`src/rtl/timer_pkg.sv`:
```
// Shared types and default sizes for the timer sequencer and its counter.
package timer_pkg;

  localparam int unsigned DefWidth = 3;
  localparam int unsigned DefRepW  = 4;

  typedef enum logic [1:0] {
    IDLE  = 2'd0,
    ARMED = 2'd1,
    RUN   = 2'd2,
    DONE  = 2'd3
  } tmr_state_e;

endpackage

```
`src/rtl/wrap_counter.sv`:
```
// Up-counter that wraps to zero after reaching a programmable terminal value.
module wrap_counter #(
  parameter int unsigned WIDTH = 3
) (
  input  logic             clk,
  input  logic             rst,
  input  logic             en,
  input  logic             clr,
  input  logic [WIDTH-1:0] limit,
  output logic [WIDTH-1:0] count,
  output logic             at_limit
);

  logic [WIDTH-1:0] count_q;

  assign count    = count_q;
  assign at_limit = (count_q == limit);

  // Count state: clear wins over enable; wrap on the cycle the limit is held.
  always_ff @(posedge clk) begin
    if (rst) begin
      count_q <= '0;
    end else if (clr) begin
      count_q <= '0;
    end else if (en) begin
      count_q <= at_limit ? '0 : count_q + WIDTH'(1);
    end
  end

endmodule

```
`src/rtl/timer_ctrl.sv`:
```
// Sequencer that accepts a period/repetition config, then runs, stops and
// completes a wrap counter, flagging each wrap and the end of the program.
module timer_ctrl
  import timer_pkg::*;
#(
  parameter int unsigned WIDTH = DefWidth,
  parameter int unsigned REP_W = DefRepW
) (
  input  logic             clk,
  input  logic             rst,
  input  logic             cfg_valid,
  output logic             cfg_ready,
  input  logic [WIDTH-1:0] cfg_limit,
  input  logic [REP_W-1:0] cfg_reps,
  input  logic             start,
  input  logic             stop,
  output logic [WIDTH-1:0] count,
  output logic             tick,
  output logic             busy,
  output logic             done
);

  tmr_state_e       state_q;
  logic [WIDTH-1:0] limit_q;
  logic [REP_W-1:0] reps_q;
  logic [REP_W-1:0] rep_q;
  logic [REP_W-1:0] rep_inc;
  logic             at_limit;
  logic             cnt_en;
  logic             cnt_clr;
  logic             last_rep;

  // The counter only moves in RUN and sits at zero in every other state, so
  // entering RUN always starts from zero and a stop returns it to zero.
  assign cnt_en  = (state_q == RUN);
  assign cnt_clr = (state_q != RUN) || stop;

  assign rep_inc  = rep_q + REP_W'(1);
  assign last_rep = (reps_q != '0) && (rep_inc == reps_q);

  wrap_counter #(
    .WIDTH(WIDTH)
  ) u_counter (
    .clk      (clk),
    .rst      (rst),
    .en       (cnt_en),
    .clr      (cnt_clr),
    .limit    (limit_q),
    .count    (count),
    .at_limit (at_limit)
  );

  // Outputs decoded straight from the registered state.
  assign cfg_ready = (state_q == IDLE);
  assign busy      = (state_q == RUN);
  assign done      = (state_q == DONE);
  assign tick      = (state_q == RUN) && at_limit;

  // Control FSM with config and repetition registers.
  always_ff @(posedge clk) begin
    if (rst) begin
      state_q <= IDLE;
      limit_q <= '0;
      reps_q  <= '0;
      rep_q   <= '0;
    end else begin
      unique case (state_q)
        IDLE: begin
          if (cfg_valid) begin
            limit_q <= cfg_limit;
            reps_q  <= cfg_reps;
            state_q <= ARMED;
          end
        end
        ARMED: begin
          if (stop) begin
            state_q <= IDLE;
          end else if (start) begin
            rep_q   <= '0;
            state_q <= RUN;
          end
        end
        RUN: begin
          if (stop) begin
            state_q <= IDLE;
          end else if (at_limit && (reps_q != '0)) begin
            // Free-running mode leaves the rep counter alone so it never wraps.
            if (last_rep) begin
              rep_q   <= '0;
              state_q <= DONE;
            end else begin
              rep_q <= rep_inc;
            end
          end
        end
        DONE: begin
          state_q <= ARMED;
        end
        default: begin
          state_q <= IDLE;
        end
      endcase
    end
  end

endmodule
```
`config.mk`:
```
export PLATFORM = ihp-sg13g2
export DESIGN_NAME = timer_ctrl
export DESIGN_NICKNAME = d
export VERILOG_FILES = /design/src/rtl/timer_pkg.sv /design/src/rtl/wrap_counter.sv /design/src/rtl/timer_ctrl.sv
export SDC_FILE = /design/constraint.sdc
export NUM_CORES = 1
export LEC_CHECK = 0
export ABC_AREA = 1
export BUFFER_PORTS_ARGS = -buffer_cell sg13g2_buf_2
export CAP_MARGIN = 10
export CORE_AREA = 20 20 83 86
export DETAILED_ROUTE_END_ITERATION = 6
export DIE_AREA = 0 0 103 106
export PLACE_DENSITY = 0.69
export SETUP_SLACK_MARGIN = 0.5
export SLEW_MARGIN = 25
export SYNTH_ARGS = -nofsm -noshare
export SYNTH_HDL_FRONTEND = slang
export SYNTH_SLANG_ARGS = --single-unit
```
`constraint.sdc`:
```
create_clock -name clk -period 1 [get_ports clk]
set_input_delay 0.2 -clock clk [delete_from_list [all_inputs] [get_ports clk]]
set_output_delay 0.2 -clock clk [all_outputs]
set_load 0.05 [all_outputs]
```
==> impl_metrics.toml, run 1 <==
[detailed_routing]
drt_drc_violations_left = 0
drt-pass1-iter-count = 4
drt-wirelength-per-cell_um = 22.0
metal4_length_um = 357
violation_count_after_the_first_detailed_routing_iteration = 95
route.final.wire_length_um = 4720
wire_length_on_metal2_um = 2670
via_per_inst = 5.37
drtAntennaViolNets = 0
total_number_of_vias = 1149
route.metal3.wl_um = 1690

[critical_path]
crit_fanout = 4
regToRegEndpoint = "rep_q[0]"
worstSetupPathType = "flip-flop to flip-flop"
cp.required_ns = 1.08
r2r_cells = 11
end_kind = "flip-flop"
reg2reg_slack_ns = -0.16
timing.critical_path.from_type = "flip-flop"
reg2reg_from = "u_counter.count[2]"
critPathArrivalTime_ns = 1.24

[clocking]
cts_tree = "done"
htreeDepth = 2
cts_sinks = 16
holdBufCountCts = 0
cts.root.buffer_cell = "sg13g2_buf_2"
clock_latency_ns = 0.20
cts_buf_count = 5
cts-root-to-sink-buffers = 2
cts.clk_slew.worst_paths_ns = 0.07

[place]
io_buffers = 18
placed_instance_area_sq_um = 2230
hpwl_um = 2620
numPlacedInstances = 183
gp_congestion = 0.513

[layout]
design.final.nets = 226
finalInstanceArea_sq_um = 2990
num_antenna_cells = 0
area_growth_pct = 71.2
final_cell_count_no_fill = 214
share_of_layout_cells_above_drive_strength_1 = 0.435

[die]
initial_utilization = 0.463
io_pins = 19
area_of_the_die_sq_um = 10900
rows = 16
die_h_um = 106
tap-cell-count = 0
core_area_sq_um = 3770
chipWidth_um = 103

[timing]
fmaxAchievable_mhz = 865
maxSlewHeadroom = 0.927
final.min_clock_period_ns = 1.16
timing.setup.tns_ns = -1.01
rsz0062_at_grt = "yes"
final_number_of_setup_violating_endpoints = 8
post-route-period-util = 1.16
post_route_skew_ns = 0.0184
drv_fanout = 0
hold_viol_final = 0
worst_slack_ns = -0.157
drv_slew = 0
slew_at_the_pin_with_the_worst_max_slew_slack_ns = 0.182

[synthesis]
mappedNetlistArea_sq_um = 1750
synth-seq-cells = 16
syn-instance-count = 130
synth-warning-count = 1
count_of_cell_types_in_the_netlist = 21
seq_area_frac_synth = 0.448
syn-mean-instance-area_sq_um = 13.5

[worst_hold_path]
whs_endpoint = "rep_q[2]"
timing.hold.worst.start = "rst"
timing.hold.worst_path_depth = 2
worst_hold_path_type = "input pin to flip-flop"

[outcome]
status = "finished, violations left"
violations_in_the_final_reports = "setup timing"

[global_route]
grtUsageTotal = 0.0548
grt_antenna_before_repair = 0
global_route_wire_length_before_repair_um = 6360
maximum_number_of_pins_on_one_net_before_global_route_repair = 9
gr-total-overflow = 0
grt_pass1_vias = 1072

[power_and_ir_drop]
vdd.ir_drop.worst_v = 0.0171
p_leak_nw = 82.6
power_per_cell_area_nw_per_um2 = 950

[flow_run]
max_cap_viol_count = 0
## power breakdown
part	internal, W	total [W]	switching, W
registers	0.00103	0.00111	0.0000718
logic	0.000754	0.00146	0.000702
clock network	0.000121	0.000283	0.000162
total	0.00191	0.00285	0.000935
## cells in the final DEF, fill, tap and decap left out, drive strengths merged, types with 2 or more instances in the layout
cell type and instances:
buf 71, nand2 32, inv 21, tiehi 16
dfrbpq 16, nor2 13, a21oi 13, o21ai 8
nand3 7, xnor2 6, nand2b 4, nor3 2
nor2b 2
## area by class of cell
class | count | area, sq um
fill | 148 | 780
timing repair buffer | 64 | 971
inverter | 21 | 129
clock buffer | 7 | 59.9
tie | 16 | 116
multi-input combinational | 90 | 916
sequential | 16 | 802
## stage by stage
stage / hold slack [ns] / utilization / setup WS, ns / total power, W
after global routing: 0.110 / 0.793 / -0.234 / 0.00299
after detailed placement: 0.291 / 0.591 / -0.0971 / 0.00194
after global placement: 0.289 / 0.591 / -0.104 / 0.00193
after floorplan: 0.253 / - / -0.105 / 0.00170
final: 0.133 / 0.793 / -0.157 / 0.00285
after CTS: 0.124 / 0.717 / -0.0722 / 0.00253
## worst max-delay path by stage
stage / start / endpoint / depth (start not counted)
after floorplan: state_q[1] / rep_q[1] / 10
after global placement: rep_q[0] / state_q[0] / 13
after detailed placement: rep_q[0] / state_q[1] / 13
after CTS: rep_q[0] / state_q[1] / 12
after global routing: state_q[1] / state_q[1] / 11
final: u_counter.count[2] / rep_q[0] / 11
## metal layers
layer   share of wire  global-route usage
Metal2           0.57               0.148
Metal3           0.36              0.0813
Metal4          0.076                   0
Metal5              0                   0
## worst max-delay path, stage by stage, from the launching register on
cell	delay, ns
sg13g2_dfrbpq_2	0.22
sg13g2_xnor2_1	0.09
sg13g2_nand3_1	0.14
sg13g2_buf_1	0.12
sg13g2_nand2_2	0.04
sg13g2_nand2_2	0.06
sg13g2_nor2_2	0.06
sg13g2_inv_2	0.04
sg13g2_buf_4	0.07
sg13g2_buf_8	0.07
sg13g2_o21ai_1	0.08
sg13g2_a21oi_1	0.04
## cell usage after synthesis
library cell	number	area share
sg13g2_tiehi	1	0.0041
sg13g2_o21ai_1	8	0.041
sg13g2_inv_4	1	0.0062
sg13g2_nand3_1	7	0.036
sg13g2_and3_1	1	0.0073
sg13g2_a21oi_1	13	0.067
sg13g2_dfrbpq_1	16	0.45
sg13g2_xnor2_1	6	0.050
sg13g2_nor3_1	2	0.010
sg13g2_inv_1	18	0.056
sg13g2_inv_2	2	0.0083
sg13g2_nand2_2	6	0.037
sg13g2_nor2_1	7	0.029
sg13g2_nor2_2	6	0.037
sg13g2_nor2b_1	2	0.010
sg13g2_buf_1	1	0.0041
sg13g2_a22oi_1	1	0.0062
sg13g2_buf_2	1	0.0052
sg13g2_nand2_1	26	0.11
sg13g2_nand4_1	1	0.0062
sg13g2_nand2b_1	4	0.021
## registers in the layout (all words and copies together), names as in the netlist
register,count
rep_q,4
state_q,2
reps_q,4
limit_q,3
u_counter.count,3
## cell families after synthesis
| group | Yosys count | synth area share |
|---|---|---|
| AOI/OAI and AO/OA | 22 | 0.115 |
| DFF | 16 | 0.448 |
| and+or+nand+nor | 62 | 0.303 |
| buffers and inverters | 23 | 0.0799 |
| xor gates and xnor gates | 6 | 0.0498 |
| other | 1 | 0.00415 |
## repair_timing
item | in CTS | in global routing
pin swaps | 11 | 18
setup buffers | 13 | 11
gates cloned | 0 | 0
resized for setup | 42 | 25
endpoints found under the setup margin | 23 | 23
Note: power is estimated with default switching activity, not from simulation.
==> run 2, diff against run 1 <==
BUFFER_PORTS_ARGS = -buffer_cell sg13g2_buf_4   (was -buffer_cell sg13g2_buf_2)
==> impl_metrics.toml, run 2 (synthesis gave the netlist of run 1 again) <==
[layout]
num_antenna_cells = 0
area_growth_pct = 58.6
largest_registers = "rep_q (4), reps_q (4)"
design.final.nets = 219
layout_common_cells = "26 x sg13g2_buf_1, 17 x sg13g2_inv_1, 16 x sg13g2_nand2_2, 16 x sg13g2_nand2_1, 16 x sg13g2_tiehi"
layout.cells.most_common = "sg13g2_buf_1"
share_of_layout_cells_above_drive_strength_1 = 0.401
final_cell_count_no_fill = 207
n_fill_cell = 178

[place]
numPlacedInstances = 186
io_buffers = 18
hpwl_um = 2750
gp_congestion = 0.497

[outcome]
violations_in_the_final_reports = "setup timing"
status = "finished, violations left"

[clocking]
cts.root.buffer_cell = "sg13g2_buf_2"
clock_latency_ns = 0.19
cts_sinks = 16
cts-root-to-sink-buffers = 2
htreeDepth = 2
cts_buf_count = 5
cts.clk_slew.worst_paths_ns = 0.06
cts_tree = "done"
holdBufCountCts = 0

[timing]
worst_slack_ns = -0.0983
post_route_skew_ns = 0.00762
fmaxAchievable_mhz = 910
final_number_of_setup_violating_endpoints = 7
post-route-period-util = 1.10
final.min_clock_period_ns = 1.10
slew_at_the_pin_with_the_worst_max_slew_slack_ns = 0.175
drv_slew = 0
maxSlewHeadroom = 0.930
rsz0062_at_grt = "yes"
hold_viol_final = 0
drv_fanout = 0

[critical_path]
end_kind = "flip-flop"
critical_path.most_common_cell = "sg13g2_nand2_2"
reg2reg_slack_ns = -0.1
max_stage_delay_ns = 0.22
startpoint = "rep_q[0]"
r2r_cells = 12
worst_path_dominant_cell_family = "simple AND/OR/NAND/NOR gates"
regToRegEndpoint = "state_q[0]"
cp.required_ns = 1.07
critPathArrivalTime_ns = 1.17
cp.buffers_inverters = 0
worstPathCellList = "xnor2_1 -> nand2_1 -> nand2_1 -> nand2_1 -> nor2_2 -> nand2_2 -> nand2_2 -> nand2_2 -> nand2_2 -> nand2_2 -> nand2_1 -> nor2b_1"
crit_fanout = 5
worstSetupPathType = "flip-flop to flip-flop"
reg2reg_from = "rep_q[0]"
worst_path_max_delay_cell = "sg13g2_dfrbpq_2"
timing.critical_path.from_type = "flip-flop"

[die]
rows = 16
chipWidth_um = 103
area_of_the_die_sq_um = 10900
die_h_um = 106
initial_utilization = 0.463
tap-cell-count = 0
io_pins = 19
core_area_sq_um = 3770

[flow_run]
max_cap_viol_count = 0

[detailed_routing]
total_number_of_vias = 1000
drt-wirelength-per-cell_um = 18.2
drtAntennaViolNets = 0
route.final.wire_length_um = 3780
drt-pass1-iter-count = 4
via_per_inst = 4.83
drt_drc_violations_left = 0
violation_count_after_the_first_detailed_routing_iteration = 75

[worst_hold_path]
timing.hold.worst.start = "rst"
whs_endpoint = "rep_q[1]"
timing.hold.worst_path_depth = 2
worst_hold_path_type = "input pin to flip-flop"

[power_and_ir_drop]
power_per_cell_area_nw_per_um2 = 922
p_leak_nw = 85.4
seq_power_share = 0.428
power.share.combinational = 0.464
net-switching-power_w = 0.000817
cell_internal_pwr_w = 0.00174
sw_frac_of_total = 0.319
totalPowerFinal_w = 0.00256
power_frac_clock = 0.108
vdd.ir_drop.worst_v = 0.0196

[global_route]
grt_pass1_vias = 1037
maximum_number_of_pins_on_one_net_before_global_route_repair = 9
gr-total-overflow = 0
grt_antenna_before_repair = 0
grtUsageTotal = 0.0529
global_route_wire_length_before_repair_um = 6230
-- run 2: cell count changes in the layout (fill, tap and decap cells not counted), moves of 4 or more --
cell | previous run | this run
sg13g2_buf_8 | 14 | 10
sg13g2_buf_4 | 3 | 13
sg13g2_buf_16 | 6 | 2
sg13g2_buf_2 | 20 | 13
sg13g2_nand2_2 | 20 | 16
sg13g2_nand2_1 | 12 | 16
-- run 2: worst max-delay path by stage --
stage                             to  slack, ns  depth (start not counted)
after floorplan             rep_q[1]      -0.11                         10
after global placement    state_q[0]       -0.1                         13
after detailed placement  state_q[1]      -0.11                         13
after CTS                 state_q[0]      -0.09                         11
after global routing      state_q[1]      -0.19                         12
final                     state_q[0]       -0.1                         12
-- run 2: layout make-up --
type / instances / area [sq um] / share of cell area
Sequential cell: 16 / 798 / 0.288
Tie cell: 16 / 116 / 0.0419
Timing Repair Buffer: 57 / 762 / 0.275
Inverter: 21 / 129 / 0.0464
Multi-Input combinational cell: 90 / 909 / 0.328
Clock buffer: 7 / 59.9 / 0.0216
-- run 2: metrics by stage --
step                worst slack, ns  TNS (ns)  hold WS (ns)  cell area [sq um]  utilization
floorplan                    -0.105    -0.591         0.253               1920            -
global placement            -0.0969    -0.256         0.287               2350        0.623
detailed placement           -0.112    -0.559         0.287               2350        0.623
CTS                         -0.0879    -0.534         0.135               2670        0.708
global route                 -0.190     -1.22         0.117               2770        0.735
finish                      -0.0983    -0.540         0.141               2770        0.735
-- run 2: power by group through the flow --
stage	Sequential, W	Combinational, W	Clock [W]
final	0.00109	0.00119	0.000277
after global routing	0.00110	0.00129	0.000320
after detailed placement	0.00110	0.000890	0
after global placement	0.00110	0.000870	0
after floorplan	0.00109	0.000614	0
after CTS	0.00108	0.00111	0.000280
-- run 2: repair_timing --
action,CTS,global route
pin swaps,18,7
endpoints found under the setup margin,23,23
setup buffers,11,3
gates resized for setup,31,10
-- run 2: routing by layer --
layer | vias up | routed length (um) | GRT usage
Metal2 | 424 | 2130 | 0.144
Metal3 | 20 | 1540 | 0.0767
Metal1 | 556 | - | -
Metal5 | - | 0 | 0
Metal4 | 0 | 97 | 0.00138
-- run 2: worst register-to-register path, stage delays in order, from the launching register on --
cell and delay (ns):
sg13g2_dfrbpq_2 0.22, sg13g2_xnor2_1 0.13, sg13g2_nand2_1 0.07, sg13g2_nand2_1 0.04, sg13g2_nand2_1 0.07, sg13g2_nor2_2 0.07, sg13g2_nand2_2 0.06, sg13g2_nand2_2 0.04
sg13g2_nand2_2 0.05, sg13g2_nand2_2 0.04, sg13g2_nand2_2 0.05, sg13g2_nand2_1 0.04, sg13g2_nor2b_1 0.09
==> run 3, diff against run 2 <==
BUFFER_PORTS_ARGS = unset   (was -buffer_cell sg13g2_buf_4)
DONT_BUFFER_PORTS = 1   (was unset)
PLACE_DENSITY = unset   (was 0.69)
==> impl_metrics.toml, run 3 (synthesis gave the netlist of run 1 again) <==
[die]
io_pins = 19
core_area_sq_um = 3770
rows = 16
area_of_the_die_sq_um = 10900
tap-cell-count = 0
chipWidth_um = 103
die_h_um = 106
initial_utilization = 0.463

[layout]
num_antenna_cells = 0
design.final.nets = 205
area_growth_pct = 49.7
area_taken_by_multi_input_logic_gates_sq_um = 905
largest_registers = "rep_q (4), reps_q (4)"
layout.cells.most_common = "sg13g2_buf_1"
share_of_layout_cells_above_drive_strength_1 = 0.368
layout_common_cells = "28 x sg13g2_buf_1, 17 x sg13g2_nand2_2, 16 x sg13g2_tiehi, 15 x sg13g2_inv_1, 15 x sg13g2_nand2_1"
n_fill_cell = 199
final_cell_count_no_fill = 193
area.sequential_sq_um = 802

[critical_path]
end_kind = "flip-flop"
cp.required_ns = 1.06
r2r_cells = 12
timing.critical_path.from_type = "flip-flop"
critPathArrivalTime_ns = 1.16
crit_fanout = 5
worstSetupPathType = "flip-flop to flip-flop"
reg2reg_slack_ns = -0.10

[outcome]
violations_in_the_final_reports = "setup timing"
status = "finished, violations left"

[power_and_ir_drop]
cell_internal_pwr_w = 0.00174
sw_frac_of_total = 0.314
net-switching-power_w = 0.000796
seq_power_share = 0.435
p_leak_nw = 91.2
power_per_cell_area_nw_per_um2 = 968
vdd.ir_drop.worst_v = 0.0125
power_frac_clock = 0.105
power.share.combinational = 0.461
totalPowerFinal_w = 0.00253

[timing]
fmaxAchievable_mhz = 907
hold_viol_final = 0
final.min_clock_period_ns = 1.10
final.hold.worst_slack_ns = 0.0623
slew_at_the_pin_with_the_worst_max_slew_slack_ns = 0.189
final_number_of_setup_violating_endpoints = 7
drv_fanout = 0
maxSlewHeadroom = 0.924
post-route-period-util = 1.10
post_route_skew_ns = 0.0104
rsz0062_at_grt = "yes"
drv_slew = 0
worst_slack_ns = -0.102

[detailed_routing]
drt-pass1-iter-count = 4
via_per_inst = 4.91
route.final.wire_length_um = 3520
drt-wirelength-per-cell_um = 18.2
drt_drc_violations_left = 0
drtAntennaViolNets = 0
violation_count_after_the_first_detailed_routing_iteration = 43
total_number_of_vias = 948

[global_route]
grt_antenna_before_repair = 0
grtUsageTotal = 0.0474
global_route_wire_length_before_repair_um = 5590
maximum_number_of_pins_on_one_net_before_global_route_repair = 9
gr-total-overflow = 0
grt_pass1_vias = 916

[clocking]
cts.root.buffer_cell = "sg13g2_buf_2"
cts_buf_count = 5
cts_tree = "done"
clock_latency_ns = 0.19
htreeDepth = 2
cts-root-to-sink-buffers = 2
cts_sinks = 16
cts.clk_slew.worst_paths_ns = 0.05

[worst_hold_path]
worst_hold_path_type = "input pin to flip-flop"
timing.hold.worst_path_depth = 1

[place]
io_buffers = 0
gp_congestion = 0.499
hpwl_um = 2510
numPlacedInstances = 167

[flow_run]
max_cap_viol_count = 0
## run 3: final timing paths
kind              startpoint    endpoint
hold / removal           rst    rep_q[1]
setup / recovery    rep_q[1]  state_q[1]
setup reg to reg    rep_q[1]  state_q[1]
hold reg to reg   limit_q[0]  limit_q[0]
## run 3: through the flow
| stage | setup TNS, ns | utilization | area [sq um] | worst slack [ns] |
|---|---|---|---|---|
| after floorplan | -0.591 | - | 1920 | -0.105 |
| after global placement | -0.528 | 0.557 | 2100 | -0.104 |
| after detailed placement | -0.754 | 0.557 | 2100 | -0.140 |
| after CTS | -0.581 | 0.632 | 2380 | -0.100 |
| after global routing | -1.21 | 0.694 | 2620 | -0.214 |
| final | -0.508 | 0.694 | 2620 | -0.102 |
## run 3: area by class of cell
type | count | share of cell area
Sequential cell | 16 | 0.306
Inverter | 21 | 0.0506
Multi-Input combinational cell | 90 | 0.346
Clock buffer | 7 | 0.0229
Timing Repair Buffer | 43 | 0.230
Tie cell | 16 | 0.0444
## run 3: power groups by stage
stage                     logic [W]  registers (W)  clock network (W)
after global routing        0.00126        0.00111           0.000303
final                       0.00117        0.00110           0.000265
after floorplan            0.000614        0.00109                  0
after detailed placement   0.000807        0.00111                  0
after global placement     0.000797        0.00111                  0
after CTS                   0.00104        0.00109           0.000275
## run 3: metal layers
layer / track usage / routed length, um / vias up
Metal3: 0.0698 / 1440 / 30
Metal1: - / - / 531
Metal5: 0 / 0 / -
Metal4: 0 / 150 / 0
Metal2: 0.129 / 1930 / 387
## run 3: repair_timing
action                                  in CTS  in global routing
pin swaps                                   10                 18
hold endpoints to repair                     0                  0
hold buffers                                 0                  0
gates resized for setup                     24                 28
setup buffers                               11                  8
endpoints found under the setup margin      23                 23
## run 3: critical path: stages, from the launching register on
cell and delay (ns):
sg13g2_dfrbpq_2 0.22, sg13g2_nand3_1 0.09, sg13g2_buf_4 0.10, sg13g2_nand2_2 0.04, sg13g2_nand3_1 0.11, sg13g2_nand2_2 0.05, sg13g2_nand2_2 0.05, sg13g2_nand2_2 0.04
sg13g2_nand2_2 0.05, sg13g2_nand2_2 0.04, sg13g2_nand2_2 0.05, sg13g2_nand2_1 0.04, sg13g2_nor2b_1 0.10
